File: src/rtl/exception_cause_ctrl_if.sv
// -----------------------------------------------------------------------------
// exception_cause_ctrl_if
// Bundles the exception-source requests and the control-unit handshake of the
// exception cause controller.
//   master : drives exc_req/exc_mask/pc_in (datapath detectors) and
//            exc_ack/eret (control FSM); observes the presented exception.
//   slave  : the controller itself.
// Signals:
//   exc_req     [NUM_SRC]  per-source request
//   exc_mask    [NUM_SRC]  1 = source disabled
//   pc_in       [CAUSE_W]  PC of the instruction raising a request this cycle
//   exc_ack                control unit accepts the presented exception
//   eret                   handler finished
//   exc_pending            exception presented, awaiting ack
//   in_handler             exception accepted, handler running
//   cause_code  [CAUSE_W]  CODE_BASE + src_id
//   epc         [CAUSE_W]  buffered PC of presented/serviced exception
//   src_id      [SRC_W]    index of presented/serviced source
//   lost_cnt    [LOST_W]   saturating count of merged requests
// -----------------------------------------------------------------------------
interface exception_cause_ctrl_if #(
   parameter int NUM_SRC = 3,
   parameter int CAUSE_W = 32,
   parameter int LOST_W  = 4
);
   localparam int SRC_W = (NUM_SRC > 1) ? $clog2(NUM_SRC) : 1;

   logic [NUM_SRC-1:0] exc_req;
   logic [NUM_SRC-1:0] exc_mask;
   logic [CAUSE_W-1:0] pc_in;
   logic               exc_ack;
   logic               eret;
   logic               exc_pending;
   logic               in_handler;
   logic [CAUSE_W-1:0] cause_code;
   logic [CAUSE_W-1:0] epc;
   logic [SRC_W-1:0]   src_id;
   logic [LOST_W-1:0]  lost_cnt;

   modport master (
      output exc_req, exc_mask, pc_in, exc_ack, eret,
      input  exc_pending, in_handler, cause_code, epc, src_id, lost_cnt
   );

   modport slave (
      input  exc_req, exc_mask, pc_in, exc_ack, eret,
      output exc_pending, in_handler, cause_code, epc, src_id, lost_cnt
   );
endinterface

File: src/rtl/exception_cause_ctrl.sv
// -----------------------------------------------------------------------------
// exception_cause_ctrl
// Latches requests from NUM_SRC exception sources together with the faulting
// PC of each, arbitrates by fixed priority (lowest index wins) and presents a
// single cause code / EPC to the control unit with an ack/eret handshake.
// Ports:
//   clk    rising-edge clock
//   reset  synchronous reset, active-low
//   bus    exception_cause_ctrl_if.slave (requests in, presented exception out)
// -----------------------------------------------------------------------------
module exception_cause_ctrl #(
   parameter int NUM_SRC   = 3,
   parameter int CODE_BASE = 253,
   parameter int CAUSE_W   = 32,
   parameter int LOST_W    = 4
) (
   input  logic                 clk,
   input  logic                 reset,
   exception_cause_ctrl_if.slave bus
);
   localparam int SRC_W = (NUM_SRC > 1) ? $clog2(NUM_SRC) : 1;
   localparam logic [LOST_W-1:0] LOST_MAX = {LOST_W{1'b1}};

   typedef enum logic [1:0] {ST_IDLE, ST_PEND, ST_SVC} state_t;

   state_t             r_state;
   state_t             w_state_nxt;
   logic [NUM_SRC-1:0] r_pend;
   logic [CAUSE_W-1:0] r_slot [NUM_SRC];
   logic [SRC_W-1:0]   r_src_id;
   logic [CAUSE_W-1:0] r_cause;
   logic [CAUSE_W-1:0] r_epc;
   logic [LOST_W-1:0]  r_lost;

   logic [NUM_SRC-1:0] w_req_eff;
   logic [NUM_SRC-1:0] w_clr;
   logic [NUM_SRC-1:0] w_pend_kept;
   logic [NUM_SRC-1:0] w_load;
   logic [NUM_SRC-1:0] w_merge;
   logic [SRC_W-1:0]   w_sel;
   logic               w_accept;
   logic               w_present;
   logic               w_pending;
   logic               w_handler;

   // Lowest set index of the pending vector.
   function automatic logic [SRC_W-1:0] prio_sel(input logic [NUM_SRC-1:0] p);
      logic [SRC_W-1:0] s;
      s = '0;
      for (int i = NUM_SRC - 1; i >= 0; i--) begin
         if (p[i]) s = SRC_W'(i);
      end
      return s;
   endfunction

   // Adds one per merged source, sticking at the counter maximum.
   function automatic logic [LOST_W-1:0] lost_add(input logic [LOST_W-1:0] cnt,
                                                  input logic [NUM_SRC-1:0] merged);
      logic [LOST_W-1:0] c;
      c = cnt;
      for (int i = 0; i < NUM_SRC; i++) begin
         if (merged[i] && (c != LOST_MAX)) c = c + LOST_W'(1);
      end
      return c;
   endfunction

   assign w_req_eff   = bus.exc_req & ~bus.exc_mask;
   assign w_accept    = (r_state == ST_PEND) && bus.exc_ack;
   assign w_clr       = w_accept ? (NUM_SRC'(1) << r_src_id) : '0;
   // Clearing first means a same-edge request on the accepted source is a
   // fresh latch (new PC) rather than a merge.
   assign w_pend_kept = r_pend & ~w_clr;
   assign w_load      = w_req_eff & ~w_pend_kept;
   assign w_merge     = w_req_eff & w_pend_kept;
   assign w_sel       = prio_sel(r_pend);

   always_ff @(posedge clk) begin
      if (!reset) r_state <= ST_IDLE;
      else        r_state <= w_state_nxt;
   end

   always_comb begin
      w_state_nxt = r_state;
      w_present   = 1'b0;
      w_pending   = 1'b0;
      w_handler   = 1'b0;
      unique case (r_state)
         ST_IDLE: begin
            // Arbitration looks only at already-latched requests.
            if (|r_pend) begin
               w_present   = 1'b1;
               w_state_nxt = ST_PEND;
            end
         end
         ST_PEND: begin
            w_pending = 1'b1;
            if (bus.exc_ack) w_state_nxt = ST_SVC;
         end
         ST_SVC: begin
            w_handler = 1'b1;
            if (bus.eret) w_state_nxt = ST_IDLE;
         end
         default: w_state_nxt = ST_IDLE;
      endcase
   end

   always_ff @(posedge clk) begin
      if (!reset) begin
         r_pend   <= '0;
         r_lost   <= '0;
         r_src_id <= '0;
         r_cause  <= '0;
         r_epc    <= '0;
         for (int i = 0; i < NUM_SRC; i++) r_slot[i] <= '0;
      end else begin
         r_pend <= w_pend_kept | w_req_eff;
         r_lost <= lost_add(r_lost, w_merge);
         // Slot is only written on a fresh latch so the oldest PC survives merges.
         for (int i = 0; i < NUM_SRC; i++) begin
            if (w_load[i]) r_slot[i] <= bus.pc_in;
         end
         if (w_present) begin
            r_src_id <= w_sel;
            r_cause  <= CAUSE_W'(CODE_BASE) + CAUSE_W'(w_sel);
            r_epc    <= r_slot[w_sel];
         end
      end
   end

   assign bus.exc_pending = w_pending;
   assign bus.in_handler  = w_handler;
   assign bus.cause_code  = r_cause;
   assign bus.epc         = r_epc;
   assign bus.src_id      = r_src_id;
   assign bus.lost_cnt    = r_lost;
endmodule

File: src/flat_wrapper.sv
// flat-port wrapper written by rule: the top's interface ports become plain ports
module exception_cause_ctrl_flat 
#(
   parameter int NUM_SRC   = 3,
   parameter int CODE_BASE = 253,
   parameter int CAUSE_W   = 32,
   parameter int LOST_W    = 4
)
  (clk, reset, bus_exc_req, bus_exc_mask, bus_pc_in, bus_exc_ack, bus_eret, bus_exc_pending, bus_in_handler, bus_cause_code, bus_epc, bus_src_id, bus_lost_cnt);
  exception_cause_ctrl_if #(.NUM_SRC(NUM_SRC), .CAUSE_W(CAUSE_W), .LOST_W(LOST_W)) bus_i ();
  input  logic clk;
  input  logic reset;
  input wire logic [$bits(bus_i.exc_req)-1:0] bus_exc_req;
  input wire logic [$bits(bus_i.exc_mask)-1:0] bus_exc_mask;
  input wire logic [$bits(bus_i.pc_in)-1:0] bus_pc_in;
  input wire logic [$bits(bus_i.exc_ack)-1:0] bus_exc_ack;
  input wire logic [$bits(bus_i.eret)-1:0] bus_eret;
  output wire logic [$bits(bus_i.exc_pending)-1:0] bus_exc_pending;
  output wire logic [$bits(bus_i.in_handler)-1:0] bus_in_handler;
  output wire logic [$bits(bus_i.cause_code)-1:0] bus_cause_code;
  output wire logic [$bits(bus_i.epc)-1:0] bus_epc;
  output wire logic [$bits(bus_i.src_id)-1:0] bus_src_id;
  output wire logic [$bits(bus_i.lost_cnt)-1:0] bus_lost_cnt;
  assign bus_i.exc_req = bus_exc_req;
  assign bus_i.exc_mask = bus_exc_mask;
  assign bus_i.pc_in = bus_pc_in;
  assign bus_i.exc_ack = bus_exc_ack;
  assign bus_i.eret = bus_eret;
  assign bus_exc_pending = bus_i.exc_pending;
  assign bus_in_handler = bus_i.in_handler;
  assign bus_cause_code = bus_i.cause_code;
  assign bus_epc = bus_i.epc;
  assign bus_src_id = bus_i.src_id;
  assign bus_lost_cnt = bus_i.lost_cnt;
  exception_cause_ctrl #(.NUM_SRC(NUM_SRC), .CODE_BASE(CODE_BASE), .CAUSE_W(CAUSE_W), .LOST_W(LOST_W)) u_core (.clk(clk), .reset(reset), .bus(bus_i));
endmodule
File: config.mk
export PLATFORM = ihp-sg13g2
export DESIGN_NAME = exception_cause_ctrl_flat
export DESIGN_NICKNAME = d
export VERILOG_FILES = /design/src/rtl/exception_cause_ctrl_if.sv /design/src/rtl/exception_cause_ctrl.sv /design/src/flat_wrapper.sv
export SDC_FILE = /design/constraint.sdc
export NUM_CORES = 1
export LEC_CHECK = 0
export BUFFER_PORTS_ARGS = -buffer_cell sg13g2_buf_2
export CORE_MARGIN = 25
export CORE_UTILIZATION = 51
export DETAILED_ROUTE_END_ITERATION = 8
export HOLD_SLACK_MARGIN = 0.1
export PLACE_DENSITY = 0.84
export SLEW_MARGIN = 20
export SYNTH_ARGS = -nofsm -noshare
export SYNTH_HDL_FRONTEND = slang
export SYNTH_SLANG_ARGS = --single-unit
File: constraint.sdc
create_clock -name clk -period 1.44 [get_ports clk]
set_input_delay 0.072 -clock clk [delete_from_list [all_inputs] [get_ports clk]]
set_output_delay 0.072 -clock clk [all_outputs]
set_load 0.005 [all_outputs]
==> flow_summary_export.csv, run 1 <==
group,metric,value,unit
floorplanning,ios,114,
timing,timing.fmax,670.8,MHz
worst_setup_path,crit_path_start_kind,"input pin",
global_route,grt_pass1_wl,42000,um
pwr,power_density,683.9,mW/mm2
layout,area_delta_synth_final,36.66,%
pwr,power_leakage,533.7,nW
worst_setup_path,cp_max_fo,4,
logic_synthesis,synth.cell_area,0.01236,mm2
logic_synthesis,synthMostInstantiatedCell,"dfrbpq_1",
timing,tns,-0.07976,ns
cts,clk_pin_slew,0.03,ns
global_route,antenna_found_initial,0,
floorplanning,taps,0,
routing,viasPerCell,5.465,
outcome,violations,"max-fanout violations, negative setup slack",
layout,drive_above_1_share,17.43,%
floorplanning,start_util,52.72,%
cts,worstSkewPairLatency,0.37,ns
timing,drv_slew,0,
logic_synthesis,avgSynthCellArea,16.31,um2
cts,root_buffer,"buf_8",
floorplanning,num_rows,40,
timing,setup_viol,3,
worst_setup_path,setup.worst_path.class,"input pin to flop",
worst_setup_path,crit_buf_inv,2,
floorplanning,core_area,0.02344,mm2
timing,skew,0.005415,ns
logic_synthesis,yosysSeqAreaShare,56.28,%
routing,drt_iter0_markers,418,
routing,routedWlPerCell,24.16,um
logic_synthesis,yosys_most_used_dff,"dfrbpq_1",
place,portBuffers,89,
place,dp_hpwl,19540,um
routing,finalWirelength,27440,um
layout,layoutNonFillerInstCount,1136,
place,placedCellCount,1018,
worst_setup_path,cp.required,1.68,ns
logic_synthesis,ys_warn_count,2,
flow_run,maxCapViolations,0,
pwr,vdd_drop_max,27.77,mV
logic_synthesis,synth_top_area_cell,"dfrbpq_1",
cts,cts-htree-levels,5,
min_path,hold_start,"bus_exc_req[2]",
outcome,run_status,"finished, violations left",
logic_synthesis,ys_seq_elements,142,
worst_setup_path,rrSetupSlack,-0.04,ns
floorplanning,die_area,0.04230,mm2
worst_setup_path,max_stage_delay,0.35,ns
timing,setup_slack,-0.05074,ns
timing,timing.final.hold_violations,0,
worst_setup_path,arrival,1.73,ns
global_route,grt_max_degree,17,
timing,rsz0062_at_grt,"true",
timing,drv_fanout,1,
routing,vias,6208,
timing,post-route-period-util,103.5,%
routing,drc_errors,0,
timing,worstMarginPinSlew,0.3278,ns
worst_setup_path,cp_cell_sequence,"dlygate4sd3_1 > buf_2 > nor2b_1 > nand3_1 > a22oi_1 > xor2_1 > nand4_1 > nor2b_2 > nor4_2 > nor4_2",
logic_synthesis,synth_cell_types,34,
timing,period_minus_slack,1.491,ns
floorplanning,dieHeight,205.7,um
worst_setup_path,cpMaxStageDelayCell,"dlygate4sd3_1",
timing,maxSlewHeadroom,86.93,%
worst_setup_path,endpoint_kind,"flop",
logic_synthesis,synth_top_area_share,56.28,%
global_route,grt-ovfl-total,0,
logic_synthesis,syn_inst,758,
routing,ant_nets,0,
logic_synthesis,synth_commonest_cells,"dfrbpq_1 (142), nand2_1 (138), o21ai_1 (103)",
global_route,grt_pass1_vias,6222,
cts,numCtsBuffers,49,
cts,cts_tree,"built",
layout,num-nets-final,1166,
place,globalplace.congestion,0.5107,
layout,antenna_cells,0,
pwr,power,0.01155,W
routing,dr.pass1.iters,5,
cts,cts_sinks,142,
cts,clock_path_buffers,3,
worst_setup_path,reg2reg_from,"u_core.bus.src_id[0]",
worst_setup_path,cpMostUsedCell,"nor4_2",
global_route,grt_usage,8.633,%
min_path,min_path_type,"input pin to flop",
logic_synthesis,synth_area_leaders,"dfrbpq_1 (56%), nand2_1 (8.1%), o21ai_1 (7.6%)",
worst_setup_path,crit_path_start,"bus_exc_ack",
worst_setup_path,critPathTopFamily,"simple AND/OR/NAND/NOR gates",
floorplanning,die_w,205.7,um
==> layout make-up <==
cell class                      count  area [um2]
Inverter                            9       50.80
Multi-Input combinational cell    512        4619
Clock inverter                     14       76.20
Timing Repair Buffer              244        2475
Fill cell                        1055        6552
Tie cell                          166        1205
Sequential cell                   142        6960
Clock buffer                       49        1504
==> timing repair <==
item	in CTS	in global routing
hold buffers	41	0
setup buffers	6	9
resized for setup	2	16
pin swaps	3	9
endpoints found under the setup margin	15	87
cloned	0	0
endpoints found under the hold margin	105	0
==> final timing paths <==
| kind | end | cells past startpoint |
|---|---|---|
| worst max-delay path | u_core.bus.lost_cnt[2] | 10 |
| worst min-delay path | u_core.r_slot[2][1] | 4 |
| worst max register to register | u_core.bus.lost_cnt[2] | 8 |
| worst min register to register | u_core.r_slot[0][5] | 2 |
==> sequential cells by signal (all words and copies together) (netlist names) <==
name	cells
u_core.r_state	2
u_core.bus.lost_cnt	4
u_core.r_slot	96
u_core.r_pend	3
u_core.bus.cause_code	3
u_core.bus.epc	32
u_core.bus.src_id	2
==> cells in the final DEF (no fill, tap or decap), types with 11 or more instances in the layout <==
cell type and instances:
nor3_1 33, nand2_1 136, dfrbpq_1 140, buf_2 112, buf_4 11, a221oi_1 35, tielo 24, buf_8 36
nor2_1 72, nor2b_1 37, tiehi 142, inv_1 22, buf_1 77, a21oi_1 46, buf_16 16, o21ai_1 103
dlygate4sd3_1 41
==> per-layer routing <==
metal | GRT usage [%] | vias to the layer above | wire (um)
Metal2 | 23.01 | 2769 | 15570
Metal3 | 12.27 | 192 | 10680
Metal1 | - | 3247 | -
Metal5 | 0 | - | 0
Metal4 | 0.5009 | 0 | 1190
==> where the power goes <==
group          total, W  switching [W]  internal [W]
clock network   0.00478        0.00146       0.00332
logic          0.000968       0.000560      0.000409
registers       0.00581      0.0000984       0.00571
total            0.0116        0.00212       0.00944
==> per-stage QoR <==
step,instance area [um2],hold slack (ns),setup slack [ns],util (%)
final,16890,0.1371,-0.05074,72.05
after global routing,16890,0.1545,-0.1082,72.05
after CTS,16770,0.1395,0.004019,71.54
after detailed placement,14480,0.2739,-0.04092,61.76
after global placement,14480,0.2685,0.02258,61.76
after floorplan,13550,0.1888,0.02667,-
==> cells by family (layout without fill, tap and decap cells) <==
| kind of cell | count (synthesis) | in the layout | synth area share [%] |
|---|---|---|---|
| AO/OA/AOI/OAI | 192 | 192 | 15.81 |
| XOR/XNOR | 3 | 3 | 0.3523 |
| buffers and inverters | 102 | 316 | 6.606 |
| flip-flops | 142 | 142 | 56.28 |
| other | 2 | 166 | 0.1174 |
| AND/OR/NAND/NOR | 317 | 317 | 20.83 |
==> worst min-delay path, cell delays in order <==
cell and delay (ns):
buf_2 0.06, nor2b_1 0.11, a21oi_2 0.16, o21ai_1 0.07
No activity file was read; power rests on OpenSTA's default activity.
==> inputs of run 2 (changes only) <==
--- a/config.mk
+++ b/config.mk
@@ -6,6 +6,7 @@
 export NUM_CORES = 1
 export LEC_CHECK = 0
 export BUFFER_PORTS_ARGS = -buffer_cell sg13g2_buf_2
+export CORE_ASPECT_RATIO = 1.4
 export CORE_MARGIN = 25
 export CORE_UTILIZATION = 51
 export DETAILED_ROUTE_END_ITERATION = 8
==> run 2 against run 1 <==
Effect of this change: the flow still finishes with violations (max-fanout violations, negative setup slack); flip-flop and latch count unchanged; hold slack better by 0.011 ns; maximum frequency up 2.3%; sequential share of layout area down 0.20 points; critical path depth down 1; clock power about the same; global-route usage up 0.095 points; final cell count about the same; sequential power about the same; combinational power up 3.1%; via count up 4.1%; first-iteration DRC count up 7.9%; largest cell class unchanged.
==> flow_summary_export.csv, run 2 (same netlist as run 1, synthesis figures left out) <==
group,metric,value,unit
cts,worstSkewPairLatency,0.37,ns
floorplanning,dieHeight,234.2,um
layout,top_register,"u_core.r_slot",
place,pre_cts_ws,-0.05310,ns
timing,setup_viol,1,
worst_setup_path,arrival,1.68,ns
outcome,run_status,"finished, violations left",
global_route,grt_usage,8.728,%
timing,drv_slew,0,
timing,timing.fmax,686.2,MHz
routing,drt_iter0_markers,451,
layout,final_cell_mix,"tiehi (142), dfrbpq_1 (140), nand2_1 (118)",
pwr,power_leakage,564.2,nW
global_route,grt_max_degree,17,
cts,numCtsBuffers,49,
layout,fin_area,0.01697,mm2
cts,cts_tree,"built",
timing,period_minus_slack,1.457,ns
layout,largest_reg_flops,96,
timing,drv_fanout,1,
min_path,hold_depth,4,
pwr,power,0.01156,W
routing,finalWirelength,27950,um
worst_setup_path,cpMaxStageDelayCell,"dfrbpq_1",
floorplanning,core_area,0.02378,mm2
place,globalplace.congestion,0.5400,
place,dp_hpwl,19230,um
cts,cts-htree-levels,5,
worst_setup_path,cpMostUsedCell,"nor2b_2",
cts,clk_pin_slew,0.03,ns
worst_setup_path,crit_path_start_kind,"flop",
layout,nFillCells,1009,
pwr,power_density,680.9,mW/mm2
floorplanning,die_area,0.04252,mm2
routing,wl_metal3,11010,um
global_route,grt-ovfl-total,0,
pwr,vdd_drop_max,12.33,mV
global_route,grt_pass1_vias,6272,
routing,routedWlPerCell,24.58,um
worst_setup_path,endpoint_kind,"flop",
timing,post-route-period-util,101.2,%
place,dpl_cell_area,0.01449,mm2
layout,area_delta_synth_final,37.33,%
flow_run,maxCapViolations,0,
floorplanning,die_w,181.6,um
routing,dr.pass1.iters,5,
worst_setup_path,max_stage_delay,0.18,ns
floorplanning,taps,0,
routing,ant_nets,0,
routing,drc_errors,0,
global_route,antenna_found_initial,0,
routing,drt-metal2-wl,14900,um
timing,skew,0.01324,ns
global_route,grt_pass1_wl,42740,um
worst_setup_path,setup.worst_path.class,"flop to flop",
floorplanning,num_rows,48,
routing,vias,6462,
layout,antenna_cells,0,
cts,root_buffer,"buf_8",
place,portBuffers,89,
timing,worstMarginPinSlew,0.2503,ns
min_path,min_path_type,"input pin to flop",
cts,cts_sinks,142,
worst_setup_path,reg2reg_depth,9,
timing,rsz0062_at_grt,"true",
layout,final_common_cell,"tiehi",
worst_setup_path,cp_max_fo,4,
floorplanning,start_util,51.98,%
routing,viasPerCell,5.683,
cts,clock_path_buffers,3,
worst_setup_path,cp.required,1.67,ns
outcome,violations,"max-fanout violations, negative setup slack",
floorplanning,ios,114,
timing,setup_slack,-0.01729,ns
timing,timing.final.hold_violations,0,
layout,num-nets-final,1167,
timing,maxSlewHeadroom,90.02,%
routing,wl_metal4,2040,um
layout,drive_above_1_share,18.91,%
worst_setup_path,cp_cell_sequence,"nor2b_2 > nand3_1 > buf_4 > a22oi_1 > xor2_1 > nand4_1 > nor2b_2 > a21o_1 > nor4_2",
-- run 2: cell types whose count changed in the layout (fill, tap and decap cells not counted), sizes merged --
cell         change
dlygate4sd3      +1
-- run 2: layer usage --
metal	up-vias	part of all wire [%]	GRT usage [%]
Metal4	2	7.3	0.6739
Metal1	3259	-	-
Metal3	281	39	12.10
Metal5	-	0.018	0
Metal2	2920	53	23.58
-- run 2: cell type report --
cell class | count | area [um2] | share of cell area, %
sequential | 142 | 6960 | 41.00
clock inverter | 14 | 76.20 | 0.4490
clock buffer | 49 | 1504 | 8.862
multi-input combinational | 512 | 4667 | 27.49
inverter | 9 | 50.80 | 0.2993
tie | 166 | 1205 | 7.098
timing repair buffer | 245 | 2511 | 14.79
-- run 2: through the flow --
step	instances	setup TNS, ns	hold WS, ns	utilization [%]
final	1137	-0.01729	0.1477	71.39
after global routing	1137	-0.2633	0.1779	71.39
after CTS	1129	0	0.1266	70.64
after detailed placement	1021	-0.09333	0.2733	60.96
after global placement	1021	0	0.2685	60.96
after floorplan	922	0	0.1888	-
-- run 2: where the power goes --
| group | internal [W] | switching [W] |
|---|---|---|
| sequential | 0.00571 | 0.000103 |
| clock | 0.00332 | 0.00143 |
| combinational | 0.000421 | 0.000577 |
| total | 0.00945 | 0.00211 |
-- run 2: worst paths after layout --
path,from,end,slack [ns]
worst max register to register,u_core.r_state[0],u_core.bus.lost_cnt[2],-0.02
worst min-delay path,bus_exc_req[2],u_core.r_slot[2][1],0.15
worst max-delay path,u_core.r_state[0],u_core.bus.lost_cnt[2],-0.02
worst min register to register,u_core.r_slot[0][17],u_core.r_slot[0][17],0.28
-- run 2: repair_timing --
action	CTS	global route
hold buffers	42	0
pin swaps	2	7
endpoints found under the hold margin	106	0
resized for setup	2	35
endpoints found under the setup margin	44	97
setup buffers	3	8
-- run 2: worst max-delay path: cells and delay by family (launching register included) --
kind | cells | cell delay (ns)
simple gates | 5 | 0.59
compound gates | 2 | 0.28
flops | 1 | 0.18
xor+xnor | 1 | 0.17
buf+inv | 1 | 0.10
==> inputs of run 3 (changes only) <==
--- a/config.mk
+++ b/config.mk
@@ -11,8 +11,8 @@
 export CORE_UTILIZATION = 51
 export DETAILED_ROUTE_END_ITERATION = 8
 export HOLD_SLACK_MARGIN = 0.1
-export PLACE_DENSITY = 0.84
-export SLEW_MARGIN = 20
+export PLACE_DENSITY = 0.88
+export SLEW_MARGIN = 10
 export SYNTH_ARGS = -nofsm -noshare
 export SYNTH_HDL_FRONTEND = slang
 export SYNTH_SLANG_ARGS = --single-unit
==> run 3 against run 2 <==
Effect of this change: final cell count is 0.79% higher; combinational power is 15% higher; count of clock-buffer cells in the layout stayed put; core utilization is 1.7 points higher; the flow still finishes with violations (max-fanout violations, negative setup slack); via count is 11% higher.
==> flow_summary_export.csv, run 3 (same netlist as run 1, synthesis figures left out) <==
group,metric,value,unit
outcome,run_status,"finished, violations left",
outcome,violations,"max-fanout violations, negative setup slack",
layout,antenna_cells,0,
worst_setup_path,setup.worst_path.class,"flop to flop",
worst_setup_path,reg2reg_depth,10,
worst_setup_path,rr_endpoint,"u_core.r_slot[1][1]",
place,dp_hpwl,19410,um
layout,top_register,"u_core.r_slot",
worst_setup_path,cpMostUsedCell,"buf_1",
worst_setup_path,rrSetupSlack,-0.15,ns
cts,numCtsBuffers,49,
place,placedCellCount,1020,
floorplanning,start_util,51.98,%
pwr,p_switching,0.002297,W
routing,viasPerCell,6.252,
place,globalplace.congestion,0.5422,
global_route,grt-ovfl-total,0,
global_route,grt_pass1_vias,6487,
min_path,hold_depth,4,
pwr,intPower,0.009508,W
global_route,antenna_found_initial,0,
floorplanning,die_w,181.6,um
pwr,vdd_drop_max,10.27,mV
place,portBuffers,89,
cts,clk_pin_slew,0.03,ns
worst_setup_path,cp_max_fo,8,
routing,drc_errors,0,
timing,setup_slack,-0.1538,ns
pwr,p_sw_share,19.46,%
timing,timing.final.hold_violations,0,
cts,root_buffer,"buf_8",
cts,worstSkewPairLatency,0.38,ns
worst_setup_path,critPathTopFamily,"simple AND/OR/NAND/NOR gates",
routing,dr.pass1.iters,7,
pwr,seq_power_share,49.4,%
timing,drv_fanout,1,
worst_setup_path,crit_path_start_kind,"flop",
worst_setup_path,max_stage_delay,0.19,ns
timing,period_minus_slack,1.594,ns
timing,setup_viol,93,
floorplanning,core_area,0.02378,mm2
timing,post-route-period-util,110.7,%
floorplanning,die_area,0.04252,mm2
cts,clock_path_buffers,3,
layout,layoutNonFillerInstCount,1146,
layout,drive_above_1_share,20.51,%
layout,final_common_cell,"tiehi",
global_route,grt_usage,9.520,%
cts,cts_sinks,142,
timing,timing.fmax,627.4,MHz
pwr,power,0.01181,W
routing,ant_nets,0,
floorplanning,ios,114,
timing,rsz0062_at_grt,"true",
timing,maxSlewHeadroom,89.12,%
layout,final_cell_mix,"tiehi (142), dfrbpq_1 (140), nand2_1 (105), buf_2 (105), o21ai_1 (103)",
layout,area_delta_synth_final,40.53,%
floorplanning,taps,0,
layout,num-nets-final,1176,
pwr,power_density,679.7,mW/mm2
floorplanning,num_rows,48,
pwr,pwr-share-comb,9.7,%
min_path,min_path_type,"input pin to flop",
routing,vias,7165,
timing,drv_slew,0,
layout,largest_reg_flops,96,
timing,worstMarginPinSlew,0.2728,ns
cts,cts-htree-levels,5,
worst_setup_path,cp_cell_sequence,"nor2b_2 > nand3_1 > buf_1 > a21oi_2 > a221oi_1 > nor2_2 > buf_8 > buf_1 > nand2_2 > o21ai_1",
timing,skew,0.01447,ns
pwr,power_leakage,569.9,nW
worst_setup_path,reg2reg_from,"u_core.r_state[0]",
routing,finalWirelength,35390,um
routing,routedWlPerCell,30.88,um
min_path,holdPathEnd,"u_core.r_slot[2][15]",
flow_run,maxCapViolations,0,
worst_setup_path,endpoint_kind,"flop",
worst_setup_path,arrival,1.80,ns
global_route,grt_pass1_wl,46270,um
floorplanning,dieHeight,234.2,um
worst_setup_path,cp.required,1.65,ns
global_route,grt_max_degree,17,
worst_setup_path,cpMaxStageDelayCell,"dfrbpq_2",
min_path,hold_start,"bus_pc_in[15]",
worst_setup_path,crit_buf_inv,3,
pwr,clkPwrFrac,40.9,%
cts,cts_tree,"built",
routing,drt_iter0_markers,712,
==> run 3: power by group through the flow <==
| stage | logic (W) | registers (W) | clock network [W] |
|---|---|---|---|
| 6_report | 0.00115 | 0.00583 | 0.00483 |
| 5_1_grt | 0.00124 | 0.00585 | 0.00502 |
| 4_1_cts | 0.000941 | 0.00581 | 0.00474 |
| 3_5_place_dp | 0.000843 | 0.00585 | 0 |
| 3_3_place_gp | 0.000814 | 0.00584 | 0 |
| 2_1_floorplan | 0.000525 | 0.00582 | 0 |
==> run 3: per-layer routing <==
metal / wire [um] / part of all wire, % / GRT usage [%]
Metal5: 141 / 0.40 / 0
Metal4: 4845 / 14 / 1.695
Metal3: 12780 / 36 / 12.61
Metal2: 17620 / 50 / 25.52
==> run 3: how the worst max path moves through the flow <==
stage                 startpoint                      to  slack (ns)  cells past startpoint
2_1_floorplan  u_core.r_state[0]  u_core.bus.lost_cnt[1]        0.03                     11
3_5_place_dp   u_core.r_state[0]  u_core.bus.lost_cnt[2]       -0.06                      8
6_report       u_core.r_state[0]     u_core.r_slot[1][1]       -0.15                     10
3_3_place_gp   u_core.r_state[0]  u_core.bus.lost_cnt[2]        0.03                      8
4_1_cts        u_core.r_state[0]  u_core.bus.lost_cnt[1]      -0.006                     10
5_1_grt        u_core.r_state[0]    u_core.r_slot[0][12]       -0.21                     11
==> run 3: per-stage QoR <==
step | setup WS [ns] | area, um2 | hold slack (ns) | setup TNS (ns) | utilization [%]
after floorplan | 0.02667 | 13550 | 0.1888 | 0 | -
after global placement | 0.02545 | 14490 | 0.2686 | 0 | 60.94
after detailed placement | -0.06207 | 14490 | 0.2740 | -0.2196 | 60.94
after CTS | -0.006196 | 16840 | 0.2033 | -0.01596 | 70.81
after global routing | -0.2082 | 17370 | 0.2558 | -13.92 | 73.05
final | -0.1538 | 17370 | 0.2680 | -5.814 | 73.05
==> run 3: layout make-up <==
cell class	count	area (um2)
flip-flops and latches	142	6960
clock inverters	14	76.20
inverters	9	50.80
repair buffers	254	2847
multi-input cells	512	4727
tie cells	166	1205
clock buffers	49	1504
fillers	889	6407
==> run 3: repair_timing <==
| action | 4_1_cts | 5_1_grt |
|---|---|---|
| hold buffers | 41 | 0 |
| setup buffers | 6 | 17 |
| endpoints found under the hold margin | 105 | 0 |
| endpoints found under the setup margin | 40 | 127 |
| pin swaps | 5 | 90 |
| cloned | 0 | 0 |
| resized for setup | 17 | 62 |
==> run 3: tightest hold or removal path, cell delays in order <==
cell	delay, ns
dlygate4sd3_1	0.36
buf_2	0.08
nand2_2	0.04
o21ai_1	0.05
